==> src/rtl/i2c_reg_writer.sv <==
// i2c_reg_writer: I2C master that performs one complete register write per request:
// START, 7-bit device address with the W bit, REG_BYTES register-address bytes
// (MSB byte first), 0..MAX_DATA data bytes (byte 0 first), then STOP. Every ACK
// is checked. On a NACK the transfer is aborted with STOP. SCL and SDA are both
// generated from sys_clk through a quarter-bit clock enable.
//
// Ports:
//   sys_clk   sole clock
//   rst       synchronous active-high reset
//   write     request, sampled only while idle
//   addr      7-bit device address
//   register  register address, 8*REG_BYTES bits, MSB byte sent first
//   data      payload, byte i = data[8i+:8], byte 0 sent first
//   len       data byte count (0 = pointer-only), clamped to MAX_DATA
//   busy      transaction in progress
//   done      one-cycle pulse when a transaction ends
//   nack      sticky until the next accept: some ACK was missing
//   scl_oe    1 = pull SCL low
//   sda_oe    1 = pull SDA low
//   sda_in    synchronised SDA pad level
module i2c_reg_writer #(
    parameter int CLK_DIV   = 125,
    parameter int REG_BYTES = 1,
    parameter int MAX_DATA  = 4,
    parameter int LEN_W     = $clog2(MAX_DATA + 1)
) (
    input  logic                    sys_clk,
    input  logic                    rst,
    input  logic                    write,
    input  logic [6:0]              addr,
    input  logic [8*REG_BYTES-1:0]  register,
    input  logic [8*MAX_DATA-1:0]   data,
    input  logic [LEN_W-1:0]        len,
    output logic                    busy,
    output logic                    done,
    output logic                    nack,
    output logic                    scl_oe,
    output logic                    sda_oe,
    input  logic                    sda_in
);

    localparam int NB = 1 + REG_BYTES + MAX_DATA;   // largest frame in bytes
    localparam int BW = $clog2(NB);
    localparam int DW = $clog2(CLK_DIV);

    localparam logic [2:0] S_IDLE  = 3'd0;
    localparam logic [2:0] S_START = 3'd1;
    localparam logic [2:0] S_ADDR  = 3'd2;
    localparam logic [2:0] S_REG   = 3'd3;
    localparam logic [2:0] S_DATA  = 3'd4;
    localparam logic [2:0] S_STOP  = 3'd5;

    logic [2:0]       state, state_n;
    logic [1:0]       q, q_n;              // quarter within the current bit
    logic [3:0]       bitc, bitc_n;        // 0..7 data bits, 8 = ACK slot
    logic [BW-1:0]    bidx, bidx_n, bidx_inc, last_idx;
    logic [DW-1:0]    div;
    logic [7:0]       frame [NB];          // address byte, register bytes, data bytes
    logic [7:0]       cur;
    logic [LEN_W-1:0] len_c;
    logic             tick, accept, in_byte, ack_slot;
    logic             scl_n, sda_n;

    assign accept   = write && (state == S_IDLE);
    assign tick     = (state != S_IDLE) && (div == DW'(CLK_DIV - 1));
    assign in_byte  = (state == S_ADDR) || (state == S_REG) || (state == S_DATA);
    assign ack_slot = in_byte && (bitc == 4'd8);
    assign len_c    = (len > LEN_W'(MAX_DATA)) ? LEN_W'(MAX_DATA) : len;
    assign bidx_inc = bidx + 1'b1;

    // Byte position decides which phase the FSM reports.
    function automatic logic [2:0] byte_state(input logic [BW-1:0] idx);
        if (idx == '0)
            return S_ADDR;
        else if (idx <= BW'(REG_BYTES))
            return S_REG;
        else
            return S_DATA;
    endfunction

    always_comb begin
        state_n = state;
        q_n     = q;
        bitc_n  = bitc;
        bidx_n  = bidx;
        if (accept) begin
            state_n = S_START;
            q_n     = 2'd0;
            bitc_n  = 4'd0;
            bidx_n  = '0;
        end else if (tick) begin
            if (q != 2'd3) begin
                q_n = q + 2'd1;
            end else begin
                q_n = 2'd0;
                case (state)
                    S_START: begin
                        state_n = S_ADDR;
                        bitc_n  = 4'd0;
                        bidx_n  = '0;
                    end
                    S_ADDR, S_REG, S_DATA: begin
                        if (bitc != 4'd8) begin
                            bitc_n = bitc + 4'd1;
                        end else if (nack || (bidx == last_idx)) begin
                            // nack was cleared on accept, so it is set here only
                            // by a NACK sampled earlier in this transaction.
                            state_n = S_STOP;
                        end else begin
                            bitc_n  = 4'd0;
                            bidx_n  = bidx_inc;
                            state_n = byte_state(bidx_inc);
                        end
                    end
                    default: state_n = S_IDLE;   // S_STOP q3 ends the transaction
                endcase
            end
        end
    end

    // Line levels are decoded from the next state so they are registered
    // alongside it, leaving no combinational path to the pads.
    always_comb begin
        scl_n = 1'b0;
        sda_n = 1'b0;
        cur   = frame[bidx_n];
        case (state_n)
            S_START: begin
                sda_n = (q_n != 2'd0);
                scl_n = q_n[1];
            end
            S_ADDR, S_REG, S_DATA: begin
                scl_n = (q_n == 2'd0) || (q_n == 2'd3);
                sda_n = (bitc_n == 4'd8) ? 1'b0 : ~cur[3'd7 - bitc_n[2:0]];
            end
            S_STOP: begin
                sda_n = ~q_n[1];
                scl_n = (q_n == 2'd0);
            end
            default: begin
                scl_n = 1'b0;
                sda_n = 1'b0;
            end
        endcase
    end

    always_ff @(posedge sys_clk) begin
        if (rst) begin
            state    <= S_IDLE;
            q        <= 2'd0;
            bitc     <= 4'd0;
            bidx     <= '0;
            last_idx <= '0;
            div      <= '0;
            busy     <= 1'b0;
            done     <= 1'b0;
            nack     <= 1'b0;
            scl_oe   <= 1'b0;
            sda_oe   <= 1'b0;
        end else begin
            state  <= state_n;
            q      <= q_n;
            bitc   <= bitc_n;
            bidx   <= bidx_n;
            busy   <= (state_n != S_IDLE);
            done   <= tick && (state == S_STOP) && (q == 2'd3);
            scl_oe <= scl_n;
            sda_oe <= sda_n;

            if (accept || tick)
                div <= '0;
            else if (state != S_IDLE)
                div <= div + 1'b1;

            if (accept) begin
                nack     <= 1'b0;
                last_idx <= BW'(REG_BYTES) + BW'(len_c);
            end else if (tick && ack_slot && (q == 2'd2) && sda_in) begin
                nack <= 1'b1;
            end
        end
    end

    // Payload holding register; no reset needed, it is always loaded before use.
    always_ff @(posedge sys_clk) begin
        if (!rst && accept) begin
            frame[0] <= {addr, 1'b0};
            for (int i = 0; i < REG_BYTES; i++)
                frame[1 + i] <= register[8*(REG_BYTES-1-i) +: 8];
            for (int i = 0; i < MAX_DATA; i++)
                frame[1 + REG_BYTES + i] <= data[8*i +: 8];
        end
    end

endmodule
==> config.mk <==
export PLATFORM = asap7
export DESIGN_NAME = i2c_reg_writer
export DESIGN_NICKNAME = d
export VERILOG_FILES = /design/src/rtl/i2c_reg_writer.sv
export SDC_FILE = /design/constraint.sdc
export NUM_CORES = 1
export LEC_CHECK = 0
export ABC_AREA = 1
export BUFFER_PORTS_ARGS = -buffer_cell BUFx4_ASAP7_75t_R
export CAP_MARGIN = 20
export CORE_UTILIZATION = 60
export CORNER = WC
export CTS_BUF_LIST = BUFx2_ASAP7_75t_R
export DETAILED_ROUTE_END_ITERATION = 6
export GPL_TIMING_DRIVEN = 0
export PLACE_DENSITY_LB_ADDON = 0.08
export SLEW_MARGIN = 20
export SYNTH_ARGS = -nofsm -noshare
export SYNTH_HDL_FRONTEND = slang
export SYNTH_SLANG_ARGS = --single-unit
==> constraint.sdc <==
# times in ps, capacitances in fF
create_clock -name sys_clk -period 850 [get_ports sys_clk]
set_input_delay 85 -clock sys_clk [delete_from_list [all_inputs] [get_ports sys_clk]]
set_output_delay 85 -clock sys_clk [all_outputs]
set_load 5 [all_outputs]
* Word level (Yosys, flattened, before mapping)
Memory sizes are Yosys's and may differ from the RTL's.
Cells that the tools add are included.
W data, S select, Z words.
** Cells by class
- Add/subtract/negate cells :: 6
- Order comparisons :: 3
- Eq/ne operators :: 19
- Muxes and demuxes :: 31
- Bitwise gates (word level) :: 2
- Reductions and logical operators :: 25
** Operators with widths (number)
- $mux W3 :: 13
- $mux W4 :: 5
- $eq A3 B2 Y1 const B :: 4
- $eq A3 B3 Y1 const B :: 4
- $pmux W3 S2 :: 2
- $logic_and A1 B1 Y1 :: 9
- $eq A4 B4 Y1 const B :: 2
- $pmux W4 S2 :: 1
- $add A7 B1 Y7 const B :: 1
- $eq A7 B7 Y1 const B :: 1
- $eq A2 B2 Y1 const B :: 3
- $eq A3 B1 Y1 const B :: 2
- $logic_not A3 Y1 :: 2
- $mux W2 :: 3
- $pmux W1 S3 :: 2
- $reduce_bool A3 Y1 :: 2
- $reduce_or A3 Y1 :: 2
- $logic_or A1 B1 Y1 :: 5
- $add A4 B1 Y4 const B :: 1
- $lt A3 B4 Y1 const B :: 1
- $mux W1 :: 4
- $ne A4 B4 Y1 const B :: 1
- $reduce_or A2 Y1 :: 2
- $add A1 B3 Y3 const A :: 1
- other kinds (12) :: 13
** Word-level totals
- Bits in registers :: 27
- Bits in writable memories :: 48
- Bits of input ports :: 54
- Output and inout port bits :: 5
- Word-level logic and storage cells :: 98
- Memories :: 1
** Memory list
- frame :: depth 6, bits a word 8, rd ports 1, clocked after Yosys merged registers in 0, write ports 6, RTL line 58 : logic [7:0] frame [NB];

* Depth between registers and ports, before layout
Gate-level depths: netlist of run 1.
- Depth in word-level cells :: 14
- Gate-level depth with buffers :: 18

* Least setup slack after synthesis of run 1
OpenSTA, ideal clock, no wires.
- Kind :: reg-to-reg
- From :: reg state[1]
- To :: reg sda_oe
- Setup time :: 30.0 ps
- Arrival time :: 619.0 ps
- Slack :: 201.0 ps
- Stages on the path, launching flop included :: 18
- Path buffers :: 1
- Cells stage by stage :: DFFHQNx1 NAND2x2 OAI21x1 NOR2x2 NAND2x2 INVx4 AOI21x1 INVx2 AOI21x1 BUFx6f NOR2x1 OAI21x1 AOI21x1 NAND2x1 AOI21x1 NAND2x1 NAND2x1 AOI21x1
** On the way
- Cells in the longest elaborated chain, start to end :: 12
- Elaborated cells between the ends (all ways) :: 40
- Classes of those cells :: add/sub: 1; eq/ne: 10; mux: 19; bitwise: 2; reduce/logical: 7; memory: 1
** Ends and longest elaborated chain
- start: declaration :: RTL line 53 : logic [2:0] state, state_n;
- start signal: assignment :: RTL line 161 : state <= state_n;
- $eq A3 B2 Y1 or $eq A3 B3 Y1 (tied branches) :: RTL line 96 : case (state)
- $reduce_or A3 Y1 :: RTL line 96
- $pmux W4 S2 or $pmux W3 S2 (tied branches) :: RTL line 96
- $mux W4 or $mux W3 (tied branches) :: RTL line 92 : if (q != 2'd3) begin
- $mux W4 or $mux W3 (tied branches) :: RTL line 91 : end else if (tick) begin
- $mux W4 or $mux W3 (tied branches) :: RTL line 86 : if (accept) begin
- $sub A3 B3 Y3 or $mem_v2 Z6 W8 (tied branches)
- $bmux W1 S3 :: RTL line 134 : sda_n = (bitc_n == 4'd8) ? 1'b0 : ~cur[3'd7 - bitc_n[2:0]];
- $mux W1 (implied by the code) :: RTL line 134
- $not A1 Y1 :: RTL line 134
- $mux W1 :: RTL line 134
- $pmux W1 S3 * :: RTL line 127 : case (state_n)
- end signal: assignment :: RTL line 168 : sda_oe <= sda_n;
- end: declaration :: RTL line 38 : output logic sda_oe,
Mark *: on every way between the ends. The rest lies on a longest branch, timed or not. The select of a mux whose other input is x is not followed.
A chain may end at the register's enable or synchronous reset.

* Worst setup path after layout of run 1
Ends and elaborated chain as after synthesis.

==> run metrics, run 1 <==
Flop pwr share=57.7%; crit-path max FO=10; CTS tree=built; min cycle time layout=728 ps; CP endpoint kind=flip-flop; Synth Register Bits=74; Fin. Hold Viols=0; Internal=0.000129 W; M2 wire length=402 µm; Pleak=848 nW; share of post-route cells with drive strength above 1=23.8%; TritonCTS Sinks=74; WL M4=80 µm; Area Growth Syn to Fin=15.3%; Cell variety after synth=29; dpl hpwl=856 µm; Critical Path RT=926 ps; # Max-Cap Violations=0; peak supply drop=0.859 mV; fin crit share=85.7%; worst skew pair latency=99 ps; vias per cell=6.38; post-CTS sizing=0; CP most frequent cell=AOI21x1; GP Congestion=0.567; routed length per instance=1.65 µm; post-synthesis average cell area=0.120 µm²; CP Class=reg2reg; Setup Fix Bufs, Post-CTS=0; number of global-route vias before repair=4,174; Clock power frac=21.3%; Switching Fraction=29.4%; crit-path cells=NAND2x2 > OAI21x1 > NOR2x2 > NAND2x2 > INVx4 > AOI21x1 > OAI21x1 > BUFx4f > NAND2x1 > AOI21x1 > NOR2x1 > OAI21x1 > NAND2x1 > AOI21x1 > NAND2x1 > AOI21x1; Worst Hold Class=in2reg; num rows=36; RSZ-0062 raised after global routing=false; Final Max Tran Viols=0; global-route wire length before repair=1.80 mm; wire length on M3=536 µm; DRC Markers=0; CP arrival=804 ps; final setup fails=0; worst r2r dst=sda_oe; worst-case clock buffer depth=2; Hold Path Stages=2; remaining antenna violation count after routing=0; Ports=59; hold buffer count at cts=0; Rel. slew slack=45.8%; gate count of the mapped netlist=498; sequential area share after synthesis=36.2%; Yosys warning total=3; Initial DRC Count=65; status=finished clean; Min Hold Slack=18.6 ps; RR Startpoint=state[1]; GRT Total Usage=9.81%; power per cell area=2670 nW/µm²; Slew @ Worst Pin=174 ps; largest net degree at the start of global routing=13; clock root buffer=BUFx2; global route total overflow=0; setup slack, reg-to-reg=122 ps; number of inserted diodes=0; Comb pwr share=21.0%; crit path launch=state[1]; die area=143 µm²; H-Tree Depth=3; slowest cell delay on critical path=120 ps; Worst Setup EP=sda_oe; Pre-antenna DRT Iters=4; Sequential Area=21.6 µm²; total number of vias=4,106; Die X=12.0 µm; Setup TNS Final=0 ps; CORE AREA=96.6 µm²; Critical Path Start Type=flip-flop; Num CTS Buffers=9; Syn Std Cell Area=59.6 µm²; Port-buffer cells=58; f_max=1370 MHz; Worst path slowest cell=DFFHQNx1; Die Height=12.0 µm; most common cell after layout, fill and taps aside=NOR2x1; Clock Skew=9.20 ps; filler cell count=541; area of the multi-input gates=33.8 µm²; Mapped Nets=552; Reg clk slew, reported paths=61 ps; final wirelength=1.06 mm; nets=621; most frequent cells in the layout=NOR2x1, DFFHQNx1, AO21x1; P_sw=0.0000539 W; Starting Density=61.7%; FF-to-FF path depth=16
==> metrics by stage <==
step	setup slack [ps]	instance area [µm²]	utilization (%)	cells	power, W
finish	122	68.8	71.2	644	0.000184
global route	89.2	68.8	71.2	644	0.000189
CTS	124	68.8	71.2	644	0.000184
detailed placement	133	67.7	70.0	628	0.000148
global placement	136	67.7	70.0	628	0.000147
floorplan	201	59.6	-	498	0.000139
==> cells by family (layout without fill, tap and decap cells) <==
logic type,count (synthesis),in the layout,share of synthesized area [%]
AO/OA/AOI/OAI,135,135,23.4
XOR/XNOR,5,5,1.34
buffers and inverters,77,151,7.16
flip-flops,74,74,36.2
AND/OR/NAND/NOR,207,207,31.9
==> flip-flops by register name (all words and copies together) (netlist names), 2 cells and up <==
name,cells
frame,47
div,7
bitc,4
bidx,3
last_idx,3
state,3
q,2
==> cells in the mapped netlist <==
cell type	n	area, µm²
NOR2x1	106	9.27
DFFHQNx1	74	21.6
AO21x1	61	5.34
INVx1	53	2.32
NAND2x1	48	4.20
AOI21x1	32	3.73
OAI21x1	24	2.80
AND2x2	17	1.49
BUFx2	16	1.17
AND3x1	12	1.05
OA21x2	9	0.919
OR3x1	9	0.787
AO22x1	5	0.656
NOR3x1	5	0.802
XOR2x2	4	0.642
AO32x1	3	0.350
AND5x1	2	0.233
BUFx3	2	0.175
BUFx6f	2	0.292
INVx2	2	0.117
NAND2x2	2	0.292
NOR2x2	2	0.292
OR2x2	2	0.175
AOI22x1	1	0.146
BUFx4f	1	0.117
INVx4	1	0.0875
NAND3x1	1	0.160
NAND3x2	1	0.292
XNOR2x2	1	0.160
==> cell type report <==
cell class                 count  share of cell area (%)
sequential                    74                    31.4
clock buffer                   9                   0.954
multi-input combinational    347                    49.1
timing repair buffer          58                    8.61
buffer                        21                    2.54
clock inverter                 7                   0.657
inverter                      56                    3.67
tap                           72                    3.05
==> power by group through the flow <==
stage	clock, W	combinational (W)	sequential [W]
detailed placement	0	0.0000385	0.000109
CTS	0.0000393	0.0000387	0.000106
floorplan	0	0.0000305	0.000108
global placement	0	0.0000380	0.000109
finish	0.0000390	0.0000386	0.000106
global route	0.0000420	0.0000406	0.000107
==> metal layers <==
layer / up-vias / part of all wire (%) / global-route usage [%]
M7: - / 0 / 0
M6: 0 / 0 / 0
M5: 0 / 4.0 / 3.34
M4: 43 / 7.5 / 3.28
M3: 189 / 50 / 20.5
M2: 2136 / 38 / 20.8
M1: 1738 / - / -
==> worst min-delay path by stage <==
| stage | slack, ps | endpoint | from |
|---|---|---|---|
| 2_1_floorplan | 94 | div[3] | div[3] |
| 6_report | 19 | frame[1][3] | register[3] |
| 5_1_grt | 11 | frame[0][2] | addr[1] |
| 4_1_cts | 17 | frame[1][3] | register[3] |
| 3_5_place_dp | 97 | div[5] | div[5] |
| 3_3_place_gp | 97 | div[5] | div[5] |
==> worst max-delay path, delay by kind of cell, from the launching register on <==
family | cells | cell delay (ps)
AO/OA/AOI/OAI | 7 | 271
buffers and inverters | 2 | 101
flip-flops | 1 | 120
AND/OR/NAND/NOR | 7 | 209
Power figures use the tool's default switching activity.
==> run 2, diff against run 1 <==
--- a/config.mk
+++ b/config.mk
@@ -7,7 +7,7 @@
 export LEC_CHECK = 0
 export ABC_AREA = 1
 export BUFFER_PORTS_ARGS = -buffer_cell BUFx4_ASAP7_75t_R
-export CAP_MARGIN = 20
+export CAP_MARGIN = 0
 export CORE_UTILIZATION = 60
 export CORNER = WC
 export CTS_BUF_LIST = BUFx2_ASAP7_75t_R
==> constraint.sdc (replaced) <==
# times in ps, capacitances in fF
create_clock -name sys_clk -period 850 [get_ports sys_clk]
set_input_delay 0 -clock sys_clk [delete_from_list [all_inputs] [get_ports sys_clk]]
set_output_delay 0 -clock sys_clk [all_outputs]
set_load 5 [all_outputs]
==> run 2 against run 1 <==
Sequential power hardly changed; global-route usage is 2.8 points higher; sequential cell count stayed put; first-iteration DRC count is 25% lower; cell count is 25% higher; final area is 17% higher; non-clock buffer count is 158 higher; utilization is 12 points higher; power is 11% higher; combinational power is 49% higher; routed wire length is 37% higher.
==> run metrics, run 2 (same netlist as run 1, synthesis figures left out) <==
status=finished clean; GP Congestion=0.567 (unchanged); num rows=36 (unchanged); most common cell after layout, fill and taps aside=BUFx2; final setup fails=0 (unchanged); Worst Hold Class=in2reg; Worst path slowest cell=DFFHQNx1; hold buffer count at cts=132 (+132); Slew @ Worst Pin=180 ps (+6.77 ps); Num CTS Buffers=9 (unchanged); crit-path cells=NAND2x2 > OAI21x1 > NOR2x2 > NAND2x2 > INVx4 > AOI21x1 > OAI21x1 > BUFx4f > NAND2x1 > AOI21x1 > NOR2x1 > OAI21x1 > NAND2x1 > AOI21x1 > NAND2x1 > AOI21x1; share of post-route cells with drive strength above 1=40.3% (+16 points); Die Height=12.0 µm (unchanged); CP endpoint kind=flip-flop; Reg clk slew, reported paths=65 ps (+4 ps); M2 wire length=506 µm (+26%); worst-case clock buffer depth=2 (unchanged); worst skew pair latency=102 ps (+3 ps); CORE AREA=96.6 µm² (unchanged); Sequential Area=21.6 µm² (unchanged); Critical Path Start Type=flip-flop; global-route wire length before repair=2.30 mm (+28%); Initial DRC Count=49 (-25%); total number of vias=5,125 (+25%); Port-buffer cells=58 (unchanged); number of global-route vias before repair=4,993 (+20%); Internal=0.000142 W (+9.9%); WL M4=122 µm (+53%); number of inserted diodes=0 (unchanged); Starting Density=61.7% (unchanged); fin crit share=87.7% (+2.0 points); RR Startpoint=state[1]; Critical Path RT=926 ps (about the same); CP most frequent cell=AOI21x1; Pre-antenna DRT Iters=4 (unchanged); Critical path buffers and inverters=2 (unchanged); global route total overflow=0 (unchanged); worst r2r dst=sda_oe; slowest cell delay on critical path=119 ps (about the same); RSZ-0062 raised after global routing=false; dpl hpwl=856 µm (unchanged); routed length per instance=1.81 µm (+9.6%); FF-to-FF path depth=16 (unchanged); remaining antenna violation count after routing=0 (unchanged); Final Max Tran Viols=0 (unchanged); DRC Markers=0 (unchanged); clock root buffer=BUFx2; Clock Skew=11.2 ps (+1.98 ps); final wirelength=1.45 mm (+37%); Min Hold Slack=9.93 ps (-8.62 ps); die area=143 µm² (unchanged); power per cell area=2540 nW/µm² (-4.7%); CP arrival=822 ps (+18 ps); Clock power frac=19.5% (-1.8 points); Pleak=1010 nW (+19%); WP depth=16 (unchanged); Die X=12.0 µm (unchanged); Comb pwr share=28.2% (+7.2 points); Final Instance Area=80.3 µm² (+17%); H-Tree Depth=3 (unchanged); vias per cell=6.39 (+0.23%); setup slack, reg-to-reg=104 ps (-17 ps); largest net degree at the start of global routing=13 (unchanged); # Max-Cap Violations=0 (unchanged); f_max=1340 MHz (-2.3%); Flop pwr share=52.2% (-5.5 points); area of the multi-input gates=33.8 µm² (unchanged); Switching Fraction=30.2% (+0.81 points); Rel. slew slack=43.6% (-2.1 points); min cycle time layout=746 ps (+17.2 ps); Setup Fix Bufs, Post-CTS=0 (unchanged); delay-heaviest family, CP=compound AO/OA/AOI/OAI gates; filler cell count=393 (-27%); Top reg by flops=frame; crit path launch=state[1]; Largest register FFs=47 (unchanged); top flop regs=frame (47), div (7), bitc (4); TritonCTS Sinks=74 (unchanged); GRT Total Usage=12.7% (+2.8 points); Fin. Hold Viols=0 (unchanged); CP Class=reg2reg; nets=779 (+25%); wire length on M3=775 µm (+45%); most frequent cells in the layout=BUFx2, NOR2x1, DFFHQNx1; crit-path max FO=10 (unchanged); peak supply drop=0.952 mV (+11%); Placed Area=67.7 µm² (unchanged); Setup TNS Final=0 ps (unchanged); post-CTS sizing=0 (unchanged); Area Growth Syn to Fin=34.6%; Worst Setup EP=sda_oe; P_sw=0.0000616 W (+14%); CTS tree=built; Ports=59 (unchanged)
## run 2: cell types whose count changed in the layout (fill, tap and decap cells not counted)
| cell | delta |
|---|---|
| BUFx2 | +158 |
## run 2: tightest hold or removal path: stages
cell	delay [ps]
BUFx2	23
BUFx4	37
BUFx2	28
AO21x1	30
BUFx2	27
## run 2: layer usage
layer	track usage (%)	part of all wire (%)
M2	26.3	35
M3	28.5	53
M4	3.60	8.4
M5	2.68	3.1
M6	0	0
M7	0	0
## run 2: metrics by stage
stage	std cells	total power, W	utilization, %	setup slack [ps]
finish	802	0.000204	83.1	104
global route	802	0.000209	83.1	82.3
CTS	776	0.000198	81.2	124
detailed placement	628	0.000148	70.0	133
global placement	628	0.000147	70.0	136
floorplan	498	0.000139	-	201
## run 2: worst min path at each step
stage	start	endpoint	slack, ps	depth (start not counted)
global placement	addr[5]	frame[0][6]	50	2
CTS	data[0]	frame[2][0]	-63	2
detailed placement	register[3]	frame[1][3]	51	2
floorplan	data[8]	frame[3][0]	13	1
finish	register[5]	frame[1][5]	10	5
global route	register[5]	frame[1][5]	5	5
## run 2: power by group through the flow
stage               clock [W]  combinational [W]  sequential (W)
detailed placement          0          0.0000385        0.000109
CTS                 0.0000393          0.0000532        0.000106
global placement            0          0.0000380        0.000109
global route        0.0000422          0.0000599        0.000107
finish              0.0000399          0.0000577        0.000107
floorplan                   0          0.0000305        0.000108
## run 2: cell type report
class                           count  area share (%)
Inverter                           56            3.14
Timing Repair Buffer              216            21.7
Buffer                             21            2.18
Tap cell                           72            2.62
Clock inverter                      7           0.563
Multi-Input combinational cell    347            42.1
Sequential cell                    74            26.9
Clock buffer                        9           0.817
==> run 3, diff against run 2 <==
--- a/config.mk
+++ b/config.mk
@@ -13,6 +13,7 @@
 export CTS_BUF_LIST = BUFx2_ASAP7_75t_R
 export DETAILED_ROUTE_END_ITERATION = 6
 export GPL_TIMING_DRIVEN = 0
+export MAX_ROUTING_LAYER = M5
 export PLACE_DENSITY_LB_ADDON = 0.08
 export SLEW_MARGIN = 20
 export SYNTH_ARGS = -nofsm -noshare
==> run 3 against run 2 <==
Routed wire length barely moved; critical endpoint unchanged; sequential share of layout area did not move; clock power barely moved.
==> run metrics, run 3 (same netlist as run 1, synthesis figures left out) <==
global route total overflow=0 (unchanged); routed length per instance=1.81 µm (about the same); Slew @ Worst Pin=181 ps (+0.494 ps); Final Max Tran Viols=0 (unchanged); DRC Markers=0 (unchanged); num rows=36 (unchanged); Initial DRC Count=49 (unchanged); Clock power frac=19.6% (about the same); RSZ-0062 raised after global routing=false; final setup fails=0 (unchanged); CP most frequent cell=AOI21x1; total number of vias=5,164 (+0.76%); Critical Path Start Type=flip-flop; slowest cell delay on critical path=120 ps (about the same); vias per cell=6.44 (+0.76%); delay-heaviest family, CP=compound AO/OA/AOI/OAI gates; Pleak=1010 nW (unchanged); Setup TNS Final=0 ps (unchanged); # Max-Cap Violations=0 (unchanged); Rel. slew slack=43.5% (-0.15 points); Hold Path Stages=5 (unchanged); crit-path cells=NAND2x2 > OAI21x1 > NOR2x2 > NAND2x2 > INVx4 > AOI21x1 > INVx2 > AOI21x1 > BUFx6f > NOR2x1 > OAI21x1 > AOI21x1 > NAND2x1 > AOI21x1 > NAND2x1 > NAND2x1 > AOI21x1; Switching Fraction=30.2% (about the same); Pre-antenna DRT Iters=4 (unchanged); nets=779 (unchanged); Die X=12.0 µm (unchanged); CP arrival=820 ps (about the same); GRT Total Usage=16.5% (+3.9 points); TritonCTS Sinks=74 (unchanged); most frequent cells in the layout=BUFx2, NOR2x1, DFFHQNx1; largest net degree at the start of global routing=13 (unchanged); share of post-route cells with drive strength above 1=40.3% (unchanged); Fin. Hold Viols=0 (unchanged); global-route wire length before repair=2.29 mm (about the same); CP Class=reg2reg; min cycle time layout=745 ps (-0.624 ps); Clock Skew=11.9 ps (+0.681 ps); Starting Density=61.7% (unchanged); remaining antenna violation count after routing=0 (unchanged); Num CTS Buffers=9 (unchanged); peak supply drop=0.965 mV (+1.5%); CTS tree=built; Critical path buffers and inverters=3 (+1); Ports=59 (unchanged); CORE AREA=96.6 µm² (unchanged); filler cell count=391 (-0.51%); worst skew pair latency=102 ps (about the same); clock root buffer=BUFx2; fin crit share=87.6% (about the same); status=finished clean; Worst path slowest cell=DFFHQNx1; Port-buffer cells=58 (unchanged); Internal=0.000142 W (about the same); top flop regs=frame (47), div (7), bitc (4); H-Tree Depth=3 (unchanged); dpl hpwl=856 µm (unchanged); Largest register FFs=47 (unchanged); number of global-route vias before repair=4,970 (-0.46%); GP Congestion=0.588 (+3.7%); DP Worst Slack=133 ps (-0.151 ps); Min Hold Slack=8.18 ps (-1.75 ps); Hold Crit Endpoint=frame[1][4]; Pwr Total=0.000204 W (about the same); crit-path max FO=10 (unchanged); setup slack, reg-to-reg=105 ps (about the same); Reg clk slew, reported paths=66 ps (about the same); FF-to-FF path depth=17 (+1); Critical Path RT=926 ps (about the same); number of inserted diodes=0 (unchanged); P_sw=0.0000617 W (+0.15%); setup ws final=105 ps (+0.624 ps); most common cell after layout, fill and taps aside=BUFx2; hold_sp=register[4]; Final Instance Area=80.3 µm² (unchanged); Comb pwr share=28.2% (about the same); Die Height=12.0 µm (unchanged); worst r2r dst=sda_oe; Worst Hold Class=in2reg; worst-case clock buffer depth=2 (unchanged); f_max=1340 MHz (about the same); power per cell area=2540 nW/µm² (about the same); Flop pwr share=52.2% (about the same); CP endpoint kind=flip-flop; Top reg by flops=frame; Placed Area=67.7 µm² (unchanged); die area=143 µm² (unchanged); RR Startpoint=state[1]; post-CTS sizing=0 (unchanged); final wirelength=1.45 mm (about the same); Area Growth Syn to Fin=34.6% (unchanged)
[run 3: cell counts in the layout (fill, tap and decap cells not counted)]
Identical to the previous run, type by type.
[run 3: how the worst max path moves through the flow]
| stage | startpoint | endpoint | slack [ps] | cells after the start |
|---|---|---|---|---|
| finish | state[1] | sda_oe | 105 | 17 |
| global route | state[1] | sda_oe | 82 | 17 |
| CTS | state[1] | sda_oe | 124 | 16 |
| detailed placement | state[1] | sda_oe | 133 | 16 |
| global placement | state[1] | sda_oe | 136 | 16 |
| floorplan | state[1] | sda_oe | 201 | 17 |
[run 3: power groups by stage]
stage | clock, W | combinational (W) | sequential (W)
5_1_grt | 0.0000422 | 0.0000599 | 0.000107
3_3_place_gp | 0 | 0.0000380 | 0.000109
3_5_place_dp | 0 | 0.0000385 | 0.000109
6_report | 0.0000400 | 0.0000576 | 0.000107
2_1_floorplan | 0 | 0.0000305 | 0.000108
4_1_cts | 0.0000393 | 0.0000532 | 0.000106
[run 3: metrics by stage]
step	std cells	util (%)
floorplan	498	-
global placement	628	70.0
detailed placement	628	70.0
CTS	776	81.2
global route	802	83.1
finish	802	83.1
[run 3: layer usage]
layer	share of wire [%]	wire (µm)	up-vias	global-route usage, %
M2	35	511	2682	26.7
M6	0	0	0	-
M1	-	-	2054	-
M3	54	778	374	28.7
M4	8.6	125	54	3.22
M5	2.4	35	0	2.35
M7	0	0	-	-
[run 3: cell type report]
class                      instances  area (µm²)  area share [%]
buffer                            21        1.75            2.18
clock buffer                       9       0.656           0.817
clock inverter                     7       0.452           0.563
inverter                          56        2.52            3.14
multi-input combinational        347        33.8            42.1
sequential                        74        21.6            26.9
tap                               72        2.10            2.62
timing repair buffer             216        17.4            21.7
[run 3: worst reg2reg max path, stage by stage (launching register included)]
cell and delay [ps]:
DFFHQNx1 120, NAND2x2 34, OAI21x1 39, NOR2x2 45
NAND2x2 51, INVx4 28, AOI21x1 67, INVx2 26
AOI21x1 66, BUFx6f 62, NOR2x1 22, OAI21x1 25
AOI21x1 23, NAND2x1 26, AOI21x1 22, NAND2x1 25
NAND2x1 23, AOI21x1 20
[run 3: what timing repair did]
item / in CTS / in global routing
setup buffers: 0 / 0
hold buffers: 132 / 26
endpoints found under the hold margin: 65 / 21
setup endpoints to repair: 0 / 0
